**src/rtl/mem_pkg.sv**
```systemverilog
`default_nettype none
// ============================================================================
// Module   : mem_pkg
// Brief    : Shared widths, FSM state encoding and client id type for the
//            two-client noun-cell RAM controller.
// Revision : 1.0  initial release
// ============================================================================
package mem_pkg;

  localparam int c_ADDR_W = 10;
  localparam int c_DATA_W = 69;

  // Controller sequencing: accept, drive RAM, grab registered q, answer.
  typedef enum logic [1:0] {
    IDLE    = 2'd0,
    ISSUE   = 2'd1,
    CAPTURE = 2'd2,
    RESP    = 2'd3
  } state_e;

  typedef enum logic [0:0] {
    CLIENT_A = 1'b0,
    CLIENT_B = 1'b1
  } owner_e;

endpackage
`default_nettype wire

```
**src/rtl/mem_ctrl_if.sv**
```systemverilog
`default_nettype none
// ============================================================================
// Module   : mem_ctrl_if
// Brief    : Bundle of both client request/response channels plus the RAM
//            side (address, data, write enable, registered read data).
//            slave  = controller view, master = clients + RAM view.
// Revision : 1.0  initial release
// ============================================================================
interface mem_ctrl_if
  import mem_pkg::*;
#(
  parameter int ADDR_W = c_ADDR_W,
  parameter int DATA_W = c_DATA_W
) ();

  logic              req_valid_a;
  logic              req_ready_a;
  logic              req_write_a;
  logic [ADDR_W-1:0] req_addr_a;
  logic [DATA_W-1:0] req_wdata_a;
  logic              rsp_valid_a;
  logic [DATA_W-1:0] rsp_rdata_a;

  logic              req_valid_b;
  logic              req_ready_b;
  logic              req_write_b;
  logic [ADDR_W-1:0] req_addr_b;
  logic [DATA_W-1:0] req_wdata_b;
  logic              rsp_valid_b;
  logic [DATA_W-1:0] rsp_rdata_b;

  logic [ADDR_W-1:0] mem_address;
  logic [DATA_W-1:0] mem_data;
  logic              mem_wren;
  logic [DATA_W-1:0] mem_q;

  modport slave (
    input  req_valid_a, req_write_a, req_addr_a, req_wdata_a,
    input  req_valid_b, req_write_b, req_addr_b, req_wdata_b,
    input  mem_q,
    output req_ready_a, rsp_valid_a, rsp_rdata_a,
    output req_ready_b, rsp_valid_b, rsp_rdata_b,
    output mem_address, mem_data, mem_wren
  );

  modport master (
    output req_valid_a, req_write_a, req_addr_a, req_wdata_a,
    output req_valid_b, req_write_b, req_addr_b, req_wdata_b,
    output mem_q,
    input  req_ready_a, rsp_valid_a, rsp_rdata_a,
    input  req_ready_b, rsp_valid_b, rsp_rdata_b,
    input  mem_address, mem_data, mem_wren
  );

endinterface
`default_nettype wire

```
**src/rtl/mem_ctrl_rr_arbiter.sv**
```systemverilog
`default_nettype none
// ============================================================================
// Module   : rr_arbiter
// Brief    : Two-way grant. With MEM_CTRL_RR_EN defined a tie goes to the
//            client not granted last time (A counts as last after reset);
//            otherwise A always wins a tie and no history is kept.
// Revision : 1.0  initial release
// ============================================================================
module rr_arbiter
  import mem_pkg::*;
(
  input  logic clock,
  input  logic reset_n,
  input  logic i_valid_a,
  input  logic i_valid_b,
  input  logic i_accept,
  output logic o_grant_a,
  output logic o_grant_b
);

`ifdef MEM_CTRL_RR_EN
  owner_e r_last;

  // Record the winner of every accepted request so the next tie flips.
  always_ff @(posedge clock or negedge reset_n) begin
    if (!reset_n) begin
      r_last <= CLIENT_A;
    end else if (i_accept) begin
      r_last <= o_grant_b ? CLIENT_B : CLIENT_A;
    end
  end

  // A lone requester wins; a tie goes to the client not served last.
  always_comb begin
    o_grant_a = i_valid_a && (!i_valid_b || (r_last == CLIENT_B));
    o_grant_b = i_valid_b && (!i_valid_a || (r_last == CLIENT_A));
  end
`else
  // History is not kept in fixed-priority builds.
  logic w_unused;
  assign w_unused = ^{clock, reset_n, i_accept};

  // Fixed priority: A wins every tie.
  always_comb begin
    o_grant_a = i_valid_a;
    o_grant_b = i_valid_b && !i_valid_a;
  end
`endif

endmodule
`default_nettype wire

```
**src/rtl/mem_ctrl.sv**
```systemverilog
`default_nettype none
// ============================================================================
// Module   : mem_ctrl
// Brief    : Two-client initiator for the 1024 x 69 single-port noun-cell
//            RAM. One access outstanding; hides the RAM's one-cycle read
//            latency and answers only the owning client.
//            Optional feature macro: MEM_CTRL_RR_EN (round-robin ties,
//            otherwise client A has fixed priority).
// Revision : 1.0  initial release
// ============================================================================
module mem_ctrl
  import mem_pkg::*;
#(
  parameter int ADDR_W = c_ADDR_W,
  parameter int DATA_W = c_DATA_W
) (
  input  logic      clock,
  input  logic      reset_n,
  mem_ctrl_if.slave bus
);

  state_e            r_state;
  state_e            w_next_state;
  owner_e            r_owner;
  logic [ADDR_W-1:0] r_mem_address;
  logic [DATA_W-1:0] r_mem_data;
  logic              r_mem_wren;
  logic              r_rsp_valid_a;
  logic              r_rsp_valid_b;
  logic [DATA_W-1:0] r_rsp_rdata_a;
  logic [DATA_W-1:0] r_rsp_rdata_b;
  logic              w_grant_a;
  logic              w_grant_b;
  logic              w_ready_a;
  logic              w_ready_b;
  logic              w_accept;

  rr_arbiter u_arb (
    .clock     (clock),
    .reset_n   (reset_n),
    .i_valid_a (bus.req_valid_a),
    .i_valid_b (bus.req_valid_b),
    .i_accept  (w_accept),
    .o_grant_a (w_grant_a),
    .o_grant_b (w_grant_b)
  );

  // State register.
  always_ff @(posedge clock or negedge reset_n) begin
    if (!reset_n) begin
      r_state <= IDLE;
    end else begin
      r_state <= w_next_state;
    end
  end

  // Next state and request-ready: only the winner sees ready, only in IDLE.
  always_comb begin
    w_next_state = r_state;
    w_ready_a    = 1'b0;
    w_ready_b    = 1'b0;
    case (r_state)
      IDLE: begin
        w_ready_a = w_grant_a;
        w_ready_b = w_grant_b;
        if (w_grant_a || w_grant_b) begin
          w_next_state = ISSUE;
        end
      end
      // mem_wren still holds the request's write flag during ISSUE.
      ISSUE:   w_next_state = r_mem_wren ? RESP : CAPTURE;
      CAPTURE: w_next_state = RESP;
      RESP:    w_next_state = IDLE;
      default: w_next_state = IDLE;
    endcase
  end

  assign w_accept = w_ready_a || w_ready_b;

  // RAM drive: load on handshake, hold otherwise; write strobe lasts one cycle.
  always_ff @(posedge clock or negedge reset_n) begin
    if (!reset_n) begin
      r_mem_address <= '0;
      r_mem_data    <= '0;
      r_mem_wren    <= 1'b0;
      r_owner       <= CLIENT_A;
    end else if (w_accept) begin
      if (w_ready_b) begin
        r_mem_address <= bus.req_addr_b;
        r_mem_data    <= bus.req_wdata_b;
        r_mem_wren    <= bus.req_write_b;
        r_owner       <= CLIENT_B;
      end else begin
        r_mem_address <= bus.req_addr_a;
        r_mem_data    <= bus.req_wdata_a;
        r_mem_wren    <= bus.req_write_a;
        r_owner       <= CLIENT_A;
      end
    end else if (r_state == ISSUE) begin
      r_mem_wren <= 1'b0;
    end
  end

  // Responses: capture registered q for the owner, then pulse its valid.
  always_ff @(posedge clock or negedge reset_n) begin
    if (!reset_n) begin
      r_rsp_valid_a <= 1'b0;
      r_rsp_valid_b <= 1'b0;
      r_rsp_rdata_a <= '0;
      r_rsp_rdata_b <= '0;
    end else begin
      r_rsp_valid_a <= (r_state == RESP) && (r_owner == CLIENT_A);
      r_rsp_valid_b <= (r_state == RESP) && (r_owner == CLIENT_B);
      if (r_state == CAPTURE) begin
        if (r_owner == CLIENT_B) begin
          r_rsp_rdata_b <= bus.mem_q;
        end else begin
          r_rsp_rdata_a <= bus.mem_q;
        end
      end
    end
  end

  assign bus.req_ready_a = w_ready_a;
  assign bus.req_ready_b = w_ready_b;
  assign bus.rsp_valid_a = r_rsp_valid_a;
  assign bus.rsp_valid_b = r_rsp_valid_b;
  assign bus.rsp_rdata_a = r_rsp_rdata_a;
  assign bus.rsp_rdata_b = r_rsp_rdata_b;
  assign bus.mem_address = r_mem_address;
  assign bus.mem_data    = r_mem_data;
  assign bus.mem_wren    = r_mem_wren;

endmodule
`default_nettype wire

```
**src/flat_wrapper.sv**
```systemverilog
// flat-port wrapper written by rule: the top's interface ports become plain ports
module mem_ctrl_flat import mem_pkg::*;
#(
  parameter int ADDR_W = c_ADDR_W,
  parameter int DATA_W = c_DATA_W
)
  (clock, reset_n, bus_req_valid_a, bus_req_write_a, bus_req_addr_a, bus_req_wdata_a, bus_req_valid_b, bus_req_write_b, bus_req_addr_b, bus_req_wdata_b, bus_mem_q, bus_req_ready_a, bus_rsp_valid_a, bus_rsp_rdata_a, bus_req_ready_b, bus_rsp_valid_b, bus_rsp_rdata_b, bus_mem_address, bus_mem_data, bus_mem_wren);
  mem_ctrl_if #(.ADDR_W(ADDR_W), .DATA_W(DATA_W)) bus_i ();
  input  logic clock;
  input  logic reset_n;
  input wire logic [$bits(bus_i.req_valid_a)-1:0] bus_req_valid_a;
  input wire logic [$bits(bus_i.req_write_a)-1:0] bus_req_write_a;
  input wire logic [$bits(bus_i.req_addr_a)-1:0] bus_req_addr_a;
  input wire logic [$bits(bus_i.req_wdata_a)-1:0] bus_req_wdata_a;
  input wire logic [$bits(bus_i.req_valid_b)-1:0] bus_req_valid_b;
  input wire logic [$bits(bus_i.req_write_b)-1:0] bus_req_write_b;
  input wire logic [$bits(bus_i.req_addr_b)-1:0] bus_req_addr_b;
  input wire logic [$bits(bus_i.req_wdata_b)-1:0] bus_req_wdata_b;
  input wire logic [$bits(bus_i.mem_q)-1:0] bus_mem_q;
  output wire logic [$bits(bus_i.req_ready_a)-1:0] bus_req_ready_a;
  output wire logic [$bits(bus_i.rsp_valid_a)-1:0] bus_rsp_valid_a;
  output wire logic [$bits(bus_i.rsp_rdata_a)-1:0] bus_rsp_rdata_a;
  output wire logic [$bits(bus_i.req_ready_b)-1:0] bus_req_ready_b;
  output wire logic [$bits(bus_i.rsp_valid_b)-1:0] bus_rsp_valid_b;
  output wire logic [$bits(bus_i.rsp_rdata_b)-1:0] bus_rsp_rdata_b;
  output wire logic [$bits(bus_i.mem_address)-1:0] bus_mem_address;
  output wire logic [$bits(bus_i.mem_data)-1:0] bus_mem_data;
  output wire logic [$bits(bus_i.mem_wren)-1:0] bus_mem_wren;
  assign bus_i.req_valid_a = bus_req_valid_a;
  assign bus_i.req_write_a = bus_req_write_a;
  assign bus_i.req_addr_a = bus_req_addr_a;
  assign bus_i.req_wdata_a = bus_req_wdata_a;
  assign bus_i.req_valid_b = bus_req_valid_b;
  assign bus_i.req_write_b = bus_req_write_b;
  assign bus_i.req_addr_b = bus_req_addr_b;
  assign bus_i.req_wdata_b = bus_req_wdata_b;
  assign bus_i.mem_q = bus_mem_q;
  assign bus_req_ready_a = bus_i.req_ready_a;
  assign bus_rsp_valid_a = bus_i.rsp_valid_a;
  assign bus_rsp_rdata_a = bus_i.rsp_rdata_a;
  assign bus_req_ready_b = bus_i.req_ready_b;
  assign bus_rsp_valid_b = bus_i.rsp_valid_b;
  assign bus_rsp_rdata_b = bus_i.rsp_rdata_b;
  assign bus_mem_address = bus_i.mem_address;
  assign bus_mem_data = bus_i.mem_data;
  assign bus_mem_wren = bus_i.mem_wren;
  mem_ctrl #(.ADDR_W(ADDR_W), .DATA_W(DATA_W)) u_core (.clock(clock), .reset_n(reset_n), .bus(bus_i));
endmodule
```
**config.mk**
```make
export PLATFORM = asap7
export DESIGN_NAME = mem_ctrl_flat
export DESIGN_NICKNAME = d
export VERILOG_FILES = /design/src/rtl/mem_pkg.sv /design/src/rtl/mem_ctrl_if.sv /design/src/rtl/mem_ctrl_rr_arbiter.sv /design/src/rtl/mem_ctrl.sv /design/src/flat_wrapper.sv
export SDC_FILE = /design/constraint.sdc
export NUM_CORES = 1
export LEC_CHECK = 0
export ABC_CLOCK_PERIOD_IN_PS = 510
export BUFFER_PORTS_ARGS = -buffer_cell BUFx2_ASAP7_75t_R
export CAP_MARGIN = 40
export CELL_PAD_IN_SITES_DETAIL_PLACEMENT = 0
export CELL_PAD_IN_SITES_GLOBAL_PLACEMENT = 2
export CORE_MARGIN = 1
export CORE_UTILIZATION = 30
export CORNER = TC
export DETAILED_ROUTE_END_ITERATION = 16
export GPL_ROUTABILITY_DRIVEN = 0
export MAX_ROUTING_LAYER = M5
export PLACE_DENSITY_LB_ADDON = 0.1
export SETUP_SLACK_MARGIN = 40.0
export SLEW_MARGIN = 20
export SYNTH_ARGS = -nofsm -noshare
export SYNTH_HDL_FRONTEND = slang
export SYNTH_HIERARCHICAL = 1
export SYNTH_MINIMUM_KEEP_SIZE = 0
export SYNTH_SLANG_ARGS = --single-unit
export TNS_END_PERCENT = 100
```
**constraint.sdc**
```tcl
# times in ps, capacitances in fF
create_clock -name clock -period 510 [get_ports clock]
set_input_delay 102 -clock clock [delete_from_list [all_inputs] [get_ports clock]]
set_output_delay 102 -clock clock [all_outputs]
set_load 0.5 [all_outputs]
```
======== Word level (Yosys, flattened, before mapping) ========
Cells that the tools add are included.
operators by class
  add/subtract/negate cells ............... 0
  multiply operators ...................... 0
  div/mod/pow operators ................... 0
  magnitude comparators ................... 0
  eq/ne operators ......................... 4
  shift operators ......................... 0
  muxes and demuxes ....................... 11
  bitwise operators ....................... 1
  reductions and logical operators ........ 10
operators by type and width
  cell                                           number
  2-to-1 mux 69 bit                              1
  2-to-1 mux 10 bit                              1
  one-hot mux 2 bit (4 select lines)             1
  2-to-1 mux 1 bit                               7
  == test 2 bit, second input constant           2
  AND reduction 2 bit                            2
  logical AND 1 bit                              3
  == test 2 x 1 -> 1 bit, second input constant  1
  logical NOT 2 bit                              1
  logical OR 1 bit                               2
  2-to-1 mux 2 bit                               1
  != test 2 x 1 -> 1 bit, second input constant  1
  nonzero test 2 bit                             1
  logical NOT 1 bit                              1
  inverter 1 bit                                 1
word-level totals
  flip-flop bits (word level) ............. 223
  bits in latches ......................... 0
  RAM bits ................................ 0
  bits in read-only memories .............. 0
  input port bits ......................... 233
  output and inout port bits .............. 222
  memories kept ........................... 0

======== Depth between registers and ports, before layout ========
Gate-level depths: netlist of the first run.
  depth after elaboration ................. 5
  mapped depth ............................ 8
  depth with buffers taken out ............ 5

======== Cells and area by module ========
The synthesis of the first run kept the hierarchy.
modules (own cells, without submodules)
  module      times used  cells an instance  area an instance (um^2)  seq. area each (um^2)
  mem_ctrl    1           1073               156.458                  84.535
  rr_arbiter  1           3                  0.277                    0.000

======== Worst setup path after synthesis of the first run ========
Ideal clock, no wire load.
  path kind ............................... input port to output port
  start ................................... input port bus_req_valid_a
  end ..................................... output port bus_req_ready_b
  data arrival time ....................... 197.5 ps
  slack ................................... 210.5 ps
  stages on the path ...................... 5
  path buffers ............................ 2
  cell sequence ........................... INVx2 -> AND2x4 -> AND3x1 -> BUFx3 -> BUFx3
between the ends
  cells in the longest elaborated chain, start to end .. 3
ends and longest elaborated chain
  what                  RTL line                   source
  start, declared       flat_wrapper.sv:11         input wire logic [$bits(bus_i.req_valid_a)-1:0] bus_req_valid_a;
  logical NOT 1 bit     mem_ctrl_rr_arbiter.sv:46  o_grant_b = i_valid_b && !i_valid_a;
  logical AND 1 bit     mem_ctrl_rr_arbiter.sv:46
  via u_core.w_grant_b  mem_ctrl.sv:33             logic w_grant_b;
  2-to-1 mux 1 bit      mem_ctrl.sv:62             case (r_state)
  end, declared         flat_wrapper.sv:23         output wire logic [$bits(bus_i.req_ready_b)-1:0] bus_req_ready_b;
The timed path passes the listed nets, and every way through them passes these cells.

======== Worst setup path in the final report of the first run ========
  start ................................... register u_core.r_state[1]
  end ..................................... output port bus_req_ready_b
between the ends
  cells in the longest elaborated chain, start to end .. 2
ends and longest elaborated chain
  what                    RTL line        source
  start, declared         mem_ctrl.sv:22  state_e r_state;
  start signal, assigned  mem_ctrl.sv:53  r_state <= w_next_state;
  logical NOT 2 bit       mem_ctrl.sv:62
  2-to-1 mux 1 bit        mem_ctrl.sv:62
No other way between the ends.

==> flow_metrics.env, run 1 <==
export IMPL_num_nets_final=1933
export IMPL_post_route_util_pct=40.0
export IMPL_cts_buffers=15
export IMPL_fin_skew_ps=6.60
export IMPL_grt_pass1_wl_mm=7.41
export IMPL_ys_seq_area_share_pct=53.9
export IMPL_final_hold_viol_count=0
export IMPL_fp_dieW_um=24.9
export IMPL_first_global_vias=11500
export IMPL_clk_pin_slew_ps=17
export IMPL_vias=12700
export IMPL_hold_ws_ps=12.8
export IMPL_post_route_period_util_pct=80.1
export IMPL_slew_viol_final=0
export IMPL_pwr_share_seq_pct=36.5
export IMPL_ys_warn_count=34
export IMPL_ys_types=23
export IMPL_synth_avg_cell_area_um2=0.146
export IMPL_worstSkewPairLatency_ps=83
export IMPL_post_cts_resized=0
export IMPL_io_buffer_count=454
export IMPL_fin_crit_ps=408
export IMPL_drt_total_wl_mm=5.19
export IMPL_clock_sinks=223
export IMPL_boundaryPins=455
export IMPL_tns_ps=0
export IMPL_status="finished clean"
export IMPL_pre_cts_slack_ps=145
export IMPL_ys_ff_latch=223
export IMPL_dr_first_iter_drc_count=207
export IMPL_die_y_um=24.9
export IMPL_cap_violations=0
export IMPL_p_int_uw=1780
export IMPL_synth_comb_area_leader="compound AO/OA/AOI/OAI gates"
export IMPL_vias_per_cell=6.76
export IMPL_ant_nets=0
export IMPL_worst_slack_ps=102
export IMPL_cp_start_kind="flip-flop"
export IMPL_drcViolationCount=0
export IMPL_synthCells=1076
export IMPL_cts_root_buf="BUFx8"
export IMPL_rsz0062_at_grt="false"
export IMPL_drive_gt1_share_pct=39.3
export IMPL_yosys_area_share_simple_pct=13.9
export IMPL_swShare_pct=35.5
export IMPL_p_per_area_nw_per_um2=13300
export IMPL_p_sw_uw=977
export IMPL_synth_compound_area_share_pct=20.7
export IMPL_cts_hold_buf=0
export IMPL_combPwrFrac_pct=48.7
export IMPL_synth_fa_ha_area_share_pct=0
export IMPL_synth_xor_area_share_pct=0.102
export IMPL_pwr_share_clk_pct=14.7
export IMPL_rows=84
export IMPL_critPathKind="flip-flop to primary output"
export IMPL_synth_area_um2=157
export IMPL_critPathMaxFanout=14
export IMPL_areaGrowthSynthToFinish_pct=31.9
export IMPL_diodes=0
export IMPL_relSlewSlack_pct=25.7
export IMPL_setup_viol=0
export IMPL_post_cts_setup_buffers=0
export IMPL_hp_class="input pin to asynchronous set/reset pin"
export IMPL_clockBufferDepth=3
export IMPL_die_area_um2=618
export IMPL_dr_pass1_iters=3
export IMPL_place_hpwl_mm=3.67
export IMPL_overflow=0
export IMPL_power_leakage_uw=0.135
export IMPL_initial_core_util_pct=30.3
export IMPL_grt_max_degree=142
export IMPL_tightest_slew_ps=238
export IMPL_wl_per_cell_um=2.77
export IMPL_end_kind="primary output"
export IMPL_placed_area_um2=200
export IMPL_cts_tree="done"
export IMPL_fmax_ghz=2.45
export IMPL_peakVddDrop_v=0.00369
export IMPL_worstPathArrival_ps=306
export IMPL_cp_data_required_time_ps=408
export IMPL_coreArea_um2=517
export IMPL_cts_htree_levels=1
export IMPL_design_area_um2=207
export IMPL_grt_usage_pct=12.7
[sequential cells by signal, indices dropped and copies added (netlist names)]
register / count
u_core/bus.mem_address: 10
u_core/bus.mem_data: 69
u_core/bus.mem_wren: 1
u_core/bus.rsp_rdata_a: 69
u_core/bus.rsp_rdata_b: 69
u_core/bus.rsp_valid_a: 1
u_core/bus.rsp_valid_b: 1
u_core/r_owner: 1
u_core/r_state: 2
[cell usage in the layout, fill, tap and decap left out, drive strengths merged]
cell type	n
INV	228
OR3	3
BUF	504
OA211	1
AO21	150
AND4	69
OA21	69
OAI21	1
OA22	80
AND3	5
DFFASRHQN	223
NOR2	79
AND2	1
AOI211	1
XOR2	1
OR4	69
TIEHI	223
[worst max-delay path, cell delays in order (launching register included)]
cell         delay, ps
DFFASRHQNx1        107
AND3x1              75
BUFx2               35
[path summary, 6_finish.rpt]
| kind | startpoint | endpoint | slack, ps | depth (start not counted) |
|---|---|---|---|---|
| setup / recovery | u_core/r_state[1] | bus_req_ready_b | 102 | 2 |
| hold reg to reg | u_core/bus.rsp_rdata_a[60] | u_core/bus.rsp_rdata_a[60] | 69 | 2 |
| hold / removal | reset_n | u_core/bus.mem_data[15] | 13 | 1 |
| min in group clock | bus_mem_q[54] | u_core/bus.rsp_rdata_a[54] | 50 | 3 |
| setup reg to reg | u_core/r_state[1] | u_core/bus.mem_data[10] | 122 | 4 |
| max in group asynchronous | reset_n | u_core/bus.rsp_rdata_a[11] | 301 | 3 |
[final cells by class]
cell class,count,area (um^2)
fill,2780,310
sequential,223,84.5
multi-input combinational,529,54.4
timing repair buffer,481,37.6
inverter,227,9.99
tie,223,9.75
clock buffer,23,5.39
tap,168,4.90
clock inverter,1,0.0729
[logic make-up after synthesis]
| logic type | after synthesis |
|---|---|
| buffers and inverters | 323 |
| and+or+nand+nor | 226 |
| xor gates and xnor gates | 1 |
| DFF | 223 |
| AOI/OAI and AO/OA | 302 |
| other | 1 |
[stage by stage]
| stage | power, uW | std cells |
|---|---|---|
| floorplan | 1900 | 1298 |
| global placement | 2330 | 1845 |
| detailed placement | 2360 | 1849 |
| CTS | 2770 | 1873 |
| global route | 2870 | 1875 |
| finish | 2750 | 1875 |
[routing by layer]
layer	global-route usage, %	wire length, um	vias to the layer above
M7	-	0	-
M6	-	0	0
M4	4.63	562	277
M3	17.8	2260	787
M5	3.16	306	0
M2	22.5	2060	7004
M1	-	-	4602
[cell usage after synthesis]
cell type / count / area share (%)
BUFx4f: 1 / 0.074
AND4x1: 69 / 4.5
AOI211x1: 1 / 0.11
OA22x2: 80 / 7.4
XOR2x2: 1 / 0.10
OAI21x1: 1 / 0.074
INVx2: 3 / 0.11
AND2x4: 1 / 0.093
BUFx3: 17 / 0.95
TIEHIx1: 1 / 0.028
OR3x1: 3 / 0.17
AND3x2: 1 / 0.065
BUFx2: 71 / 3.3
AO21x2: 9 / 0.59
AO21x1: 141 / 7.9
NOR2x1: 79 / 4.4
OA21x2: 69 / 4.5
INVx1: 224 / 6.3
OA211x2: 1 / 0.074
BUFx6f: 7 / 0.65
OR4x1: 69 / 4.5
AND3x1: 4 / 0.22
DFFASRHQNx1: 223 / 54
[power by group through the flow]
stage / clock network [uW] / registers [uW] / logic [uW]
finish: 406 / 1010 / 1340
global route: 430 / 1020 / 1420
CTS: 413 / 1010 / 1350
detailed placement: 0 / 1020 / 1340
global placement: 0 / 1020 / 1310
floorplan: 0 / 1000 / 902
No activity file was read; power rests on OpenSTA's default activity.
==> inputs of run 2 (changes only) <==
ABC_AREA = 1   (was default)
ABC_CLOCK_PERIOD_IN_PS = 410   (was 510)
clock period = 410 ps   (was 510 ps; I/O delays follow)
==> run 2 against run 1 <==
Clock power grew 35%. Clock skew grew 0.79 ps. Sequential power up 23%. Final area rose by 17%. Power up 35%. Utilization decreased by 1.7 points. Register-to-register slack got worse by 55 ps. Non-clock buffer count is 3 higher. Synthesized cell count up 36%. Area after synthesis increased by 22%. Critical path type unchanged. Critical endpoint unchanged. Largest cell class unchanged.
==> flow_metrics.env, run 2 <==
export IMPL_cap_violations=0
export IMPL_ys_types=20
export IMPL_fin_crit_ps=351
export IMPL_ys_ff_latch=223
export IMPL_p_per_area_nw_per_um2=15400
export IMPL_io_buffer_count=454
export IMPL_status="finished clean"
export IMPL_yosys_cell_count_top_type="NAND2x1"
export IMPL_cts_tree="done"
export IMPL_drive_gt1_share_pct=28.3
export IMPL_layout_commonest_cell="BUFx2"
export IMPL_hp_class="input pin to asynchronous set/reset pin"
export IMPL_cts_buffers=16
export IMPL_worstPathArrival_ps=269
export IMPL_combPwrFrac_pct=52.1
export IMPL_design_area_um2=243
export IMPL_netlist_top_cells_count="NAND2x1, INVx1, DFFASRHQNx1"
export IMPL_synth_flop_cell="DFFASRHQNx1"
export IMPL_fin_skew_ps=7.40
export IMPL_relSlewSlack_pct=18.0
export IMPL_overflow=0
export IMPL_p_sw_uw=1520
export IMPL_peakVddDrop_v=0.00801
export IMPL_die_y_um=27.3
export IMPL_pwr_share_seq_pct=33.2
export IMPL_mostFrequentLayoutCells="BUFx2, NAND2x1, INVx1"
export IMPL_ys_warn_count=34
export IMPL_drcViolationCount=0
export IMPL_hold_ws_ps=5.31
export IMPL_tns_ps=0
export IMPL_post_route_period_util_pct=85.6
export IMPL_fp_dieW_um=27.3
export IMPL_placed_area_um2=235
export IMPL_grt_pass1_wl_mm=8.22
export IMPL_dr_pass1_iters=4
export IMPL_rows=93
export IMPL_dr_first_iter_drc_count=195
export IMPL_wl_per_cell_um=2.40
export IMPL_max_stage_delay_ps=82
export IMPL_critPathMaxFanout=5
export IMPL_vias=14200
export IMPL_synth_top_cell_area_share_pct=44.2
export IMPL_setup_viol=0
export IMPL_grt_max_degree=139
export IMPL_first_global_vias=13700
export IMPL_synthCells=1459
export IMPL_slowest_stage="DFFASRHQNx1"
export IMPL_clk_pin_slew_ps=16
export IMPL_num_nets_final=2317
export IMPL_coreArea_um2=633
export IMPL_vias_per_cell=6.08
export IMPL_ys_async_sr_fraction_pct=100
export IMPL_tightest_slew_ps=262
export IMPL_initial_core_util_pct=30.2
export IMPL_cts_htree_levels=1
export IMPL_cp_data_required_time_ps=328
export IMPL_cp_buffers_inverters=3
export IMPL_rsz0062_at_grt="false"
export IMPL_worstSkewPairLatency_ps=85
export IMPL_grt_usage_pct=11.6
export IMPL_p_int_uw=2210
export IMPL_cts_root_buf="BUFx8"
export IMPL_ys_seq_area_share_pct=44.2
export IMPL_yosys_area_top_type="DFFASRHQNx1"
export IMPL_clock_sinks=223
export IMPL_die_area_um2=743
export IMPL_fmax_ghz=2.85
export IMPL_critPathKind="flip-flop to primary output"
export IMPL_drt_total_wl_mm=5.59
export IMPL_areaGrowthSynthToFinish_pct=26.8
export IMPL_slew_viol_final=0
export IMPL_cp_start_kind="flip-flop"
export IMPL_boundaryPins=455
export IMPL_path_cells="NAND2x2 > INVx3 > NAND2x1 > INVx1 > BUFx2"
export IMPL_clockBufferDepth=3
export IMPL_final_hold_viol_count=0
export IMPL_diodes=0
export IMPL_end_kind="primary output"
export IMPL_synth_area_um2=191
export IMPL_power_leakage_uw=0.158
export IMPL_ant_nets=0
export IMPL_place_hpwl_mm=3.92
export IMPL_synth_avg_cell_area_um2=0.131
export IMPL_synthTopCellsByArea="DFFASRHQNx1, NAND2x1, OAI21x1, INVx1, AO21x1"
export IMPL_swShare_pct=40.7
export IMPL_pwr_share_clk_pct=14.7
export IMPL_regToRegSetupSlack_ps=68
export IMPL_crit_family="flip-flops"
-- run 2: cell types whose count changed after synthesis, sizes merged, moves of 75 or more --
cell,previous run,this run
OAI21,1,161
AOI21,0,82
INV,227,306
OA22,80,0
NOR2,79,4
NAND2,0,438
-- run 2: path summary, 6_finish.rpt --
path,end,depth (start not counted),from
worst min register to register,u_core/bus.mem_data[21],3,u_core/bus.mem_data[21]
max in group asynchronous,u_core/bus.mem_data[7],4,reset_n
min in group clock,u_core/bus.mem_address[7],3,bus_req_addr_a[7]
worst max register to register,u_core/bus.rsp_rdata_a[61],6,u_core/r_state[0]
worst max-delay path,bus_req_ready_b,5,u_core/r_state[0]
worst min-delay path,u_core/bus.rsp_rdata_a[23],2,reset_n
-- run 2: layout make-up --
| class | count | area, um^2 |
|---|---|---|
| clock buffers | 22 | 5.72 |
| flip-flops and latches | 223 | 84.5 |
| fillers | 3393 | 391 |
| clock inverters | 6 | 0.496 |
| well taps | 233 | 6.79 |
| tie cells | 223 | 9.75 |
| repair buffers | 484 | 37.7 |
| multi-input cells | 830 | 84.2 |
| inverters | 306 | 13.5 |
-- run 2: what timing repair did --
action,in CTS,in global routing
hold buffers,1,0
setup buffers,1,2
resized for setup,1,0
hold endpoints to repair,1,0
endpoints found under the setup margin,1,1
pin swaps,0,0
-- run 2: per-stage QoR --
step / util (%) / cells / setup slack (ps) / total power (uW)
after floorplan: - / 1681 / 101 / 2630
after global placement: 37.1 / 2292 / 86.1 / 3180
after detailed placement: 37.1 / 2293 / 83.0 / 3200
after CTS: 38.2 / 2323 / 48.1 / 3760
after global routing: 38.3 / 2327 / 44.5 / 3910
final: 38.3 / 2327 / 59.1 / 3730
-- run 2: kinds of logic after synthesis --
| group | share of synthesized area [%] |
|---|---|
| AND/OR/NAND/NOR | 22.7 |
| buffers and inverters | 11.8 |
| AO/OA/AOI/OAI | 21.2 |
| flip-flops | 44.2 |
| XOR/XNOR | 0.0838 |
| other | 0.0229 |
-- run 2: power by group through the flow --
stage / registers (uW) / logic, uW / clock network [uW]
final: 1240 / 1940 / 549
after floorplan: 1230 / 1400 / 0
after global placement: 1250 / 1930 / 0
after global routing: 1260 / 2070 / 580
after CTS: 1240 / 1960 / 563
after detailed placement: 1260 / 1940 / 0
-- run 2: routing by layer --
metal / routed length, um / track usage, % / vias to the layer above
M3: 2470 / 16.6 / 807
M6: 0 / - / 0
M4: 610 / 4.15 / 258
M1: - / - / 5393
M7: 0 / - / -
M2: 2200 / 20.5 / 7701
M5: 298 / 2.74 / 0
==> inputs of run 3 (changes only) <==
ABC_AREA = default   (was 1)
==> run 3 against run 2 <==
First-iteration DRC count increased by 36%. Count of clock-buffer cells in the layout unchanged. Final cell count decreased by 19%. Worst hold slack improved by 5.7 ps. Utilization increased by 1.7 points. Critical path depth decreased by 2. Via count decreased by 9.9%. Register-to-register slack improved by 22 ps. Die area decreased by 17%. Sequential share of layout area increased by 6.0 points. Final area decreased by 15%. Largest cell class unchanged. Highest routed layer unchanged.
==> flow_metrics.env, run 3 (synthesized netlist as in run 1, its figures left out) <==
export IMPL_setup_viol=0
export IMPL_io_buffer_count=454
export IMPL_initial_core_util_pct=30.3
export IMPL_overflow=0
export IMPL_hp_class="input pin to asynchronous set/reset pin"
export IMPL_final_hold_viol_count=0
export IMPL_cap_violations=0
export IMPL_cts_htree_levels=1
export IMPL_mostFrequentLayoutCells="BUFx2, INVx1, DFFASRHQNx1, TIEHIx1, AO21x1"
export IMPL_vias=12800
export IMPL_power_leakage_uw=0.136
export IMPL_boundaryPins=455
export IMPL_rsz0062_at_grt="false"
export IMPL_p_total_uw=3440
export IMPL_grt_max_degree=89
export IMPL_end_kind="primary output"
export IMPL_cts_buffers=15
export IMPL_diodes=0
export IMPL_critPathKind="flip-flop to primary output"
export IMPL_fp_dieW_um=24.9
export IMPL_areaGrowthSynthToFinish_pct=32.0
export IMPL_status="finished clean"
export IMPL_fin_crit_ps=355
export IMPL_cp_data_required_time_ps=328
export IMPL_p_per_area_nw_per_um2=16600
export IMPL_rows=84
export IMPL_die_y_um=24.9
export IMPL_drcViolationCount=0
export IMPL_tns_ps=0
export IMPL_placed_area_um2=201
export IMPL_reg2reg_depth=5
export IMPL_dr_pass1_iters=4
export IMPL_coreArea_um2=517
export IMPL_design_area_um2=207
export IMPL_slew_viol_final=0
export IMPL_nFillCells=2755
export IMPL_place_inst=1853
export IMPL_post_route_period_util_pct=86.5
export IMPL_clk_pin_slew_ps=15
export IMPL_clock_sinks=223
export IMPL_relSlewSlack_pct=25.3
export IMPL_grt_usage_pct=12.4
export IMPL_ant_nets=0
export IMPL_peakVddDrop_v=0.00573
export IMPL_fin_cells=1882
export IMPL_die_area_um2=618
export IMPL_wl_m3_mm=2.23
export IMPL_wl_m2_mm=2.12
export IMPL_place_hpwl_mm=3.62
export IMPL_num_nets_final=1939
export IMPL_fmax_ghz=2.82
export IMPL_cts_tree="done"
export IMPL_wl_m4_um=488
export IMPL_critPathMaxFanout=32
export IMPL_first_global_vias=11600
export IMPL_drt_total_wl_mm=5.09
export IMPL_worstPathArrival_ps=273
export IMPL_grt_pass1_wl_mm=7.36
export IMPL_layout_commonest_cell="BUFx2"
export IMPL_cts_root_buf="BUFx8"
export IMPL_dr_first_iter_drc_count=266
export IMPL_vias_per_cell=6.78
export IMPL_wl_per_cell_um=2.70
export IMPL_drive_gt1_share_pct=39.6
export IMPL_cp_start_kind="flip-flop"
export IMPL_worstSkewPairLatency_ps=83
export IMPL_clockBufferDepth=3
export IMPL_tightest_slew_ps=239
export IMPL_fin_skew_ps=6.67
run 3: area by class of cell:
cell class	instances	area, um^2	area share (%)
clock inverters	3	0.262	0.127
tie cells	223	9.75	4.72
well taps	168	4.90	2.37
multi-input cells	529	54.4	26.3
inverters	227	9.99	4.83
flip-flops and latches	223	84.5	40.9
repair buffers	487	37.6	18.2
clock buffers	22	5.45	2.64
run 3: worst max-delay path: stages (launching register included):
cell         delay [ps]
DFFASRHQNx1          72
AND3x1               41
BUFx4f               38
BUFx2                30
run 3: worst paths after layout:
| path | startpoint | end | slack, ps |
|---|---|---|---|
| max | u_core/r_state[0] | bus_req_ready_b | 55 |
| min | reset_n | u_core/bus.mem_data[15] | 11 |
| max reg2reg | u_core/r_state[1] | u_core/bus.rsp_rdata_a[35] | 90 |
| min reg2reg | u_core/bus.rsp_rdata_a[33] | u_core/bus.rsp_rdata_a[33] | 69 |
| max in group asynchronous | reset_n | u_core/bus.rsp_rdata_a[57] | 260 |
| min in group clock | bus_mem_q[42] | u_core/bus.rsp_rdata_a[42] | 34 |
run 3: per-layer routing:
metal	vias up	part of all wire [%]	global-route usage, %
M1	4615	-	-
M2	6975	42	23.4
M3	890	44	17.6
M4	271	9.6	3.49
M5	0	5.1	2.57
M6	0	0	-
M7	-	0	-
run 3: metrics by stage:
stage	hold slack (ps)	util [%]	setup WS (ps)
CTS	8.30	40.0	45.1
floorplan	60.8	-	150
finish	11.0	40.0	55.5
global placement	70.0	38.6	82.2
global route	6.24	40.0	41.8
detailed placement	69.7	38.8	79.3
run 3: what timing repair did:
item | in CTS | in global routing
resized for setup | 0 | 1
endpoints found under the setup margin | 2 | 1
setup buffers | 3 | 0
hold buffers | 1 | 0
endpoints found under the hold margin | 26 | 0
run 3: power breakdown:
part	switching, uW	total [uW]	internal [uW]	leakage [uW]
Combinational	842	1680	835	0.0880
Sequential	141	1240	1100	0.0390
Clock	236	515	279	0.00863
Total	1220	3440	2220	0.136
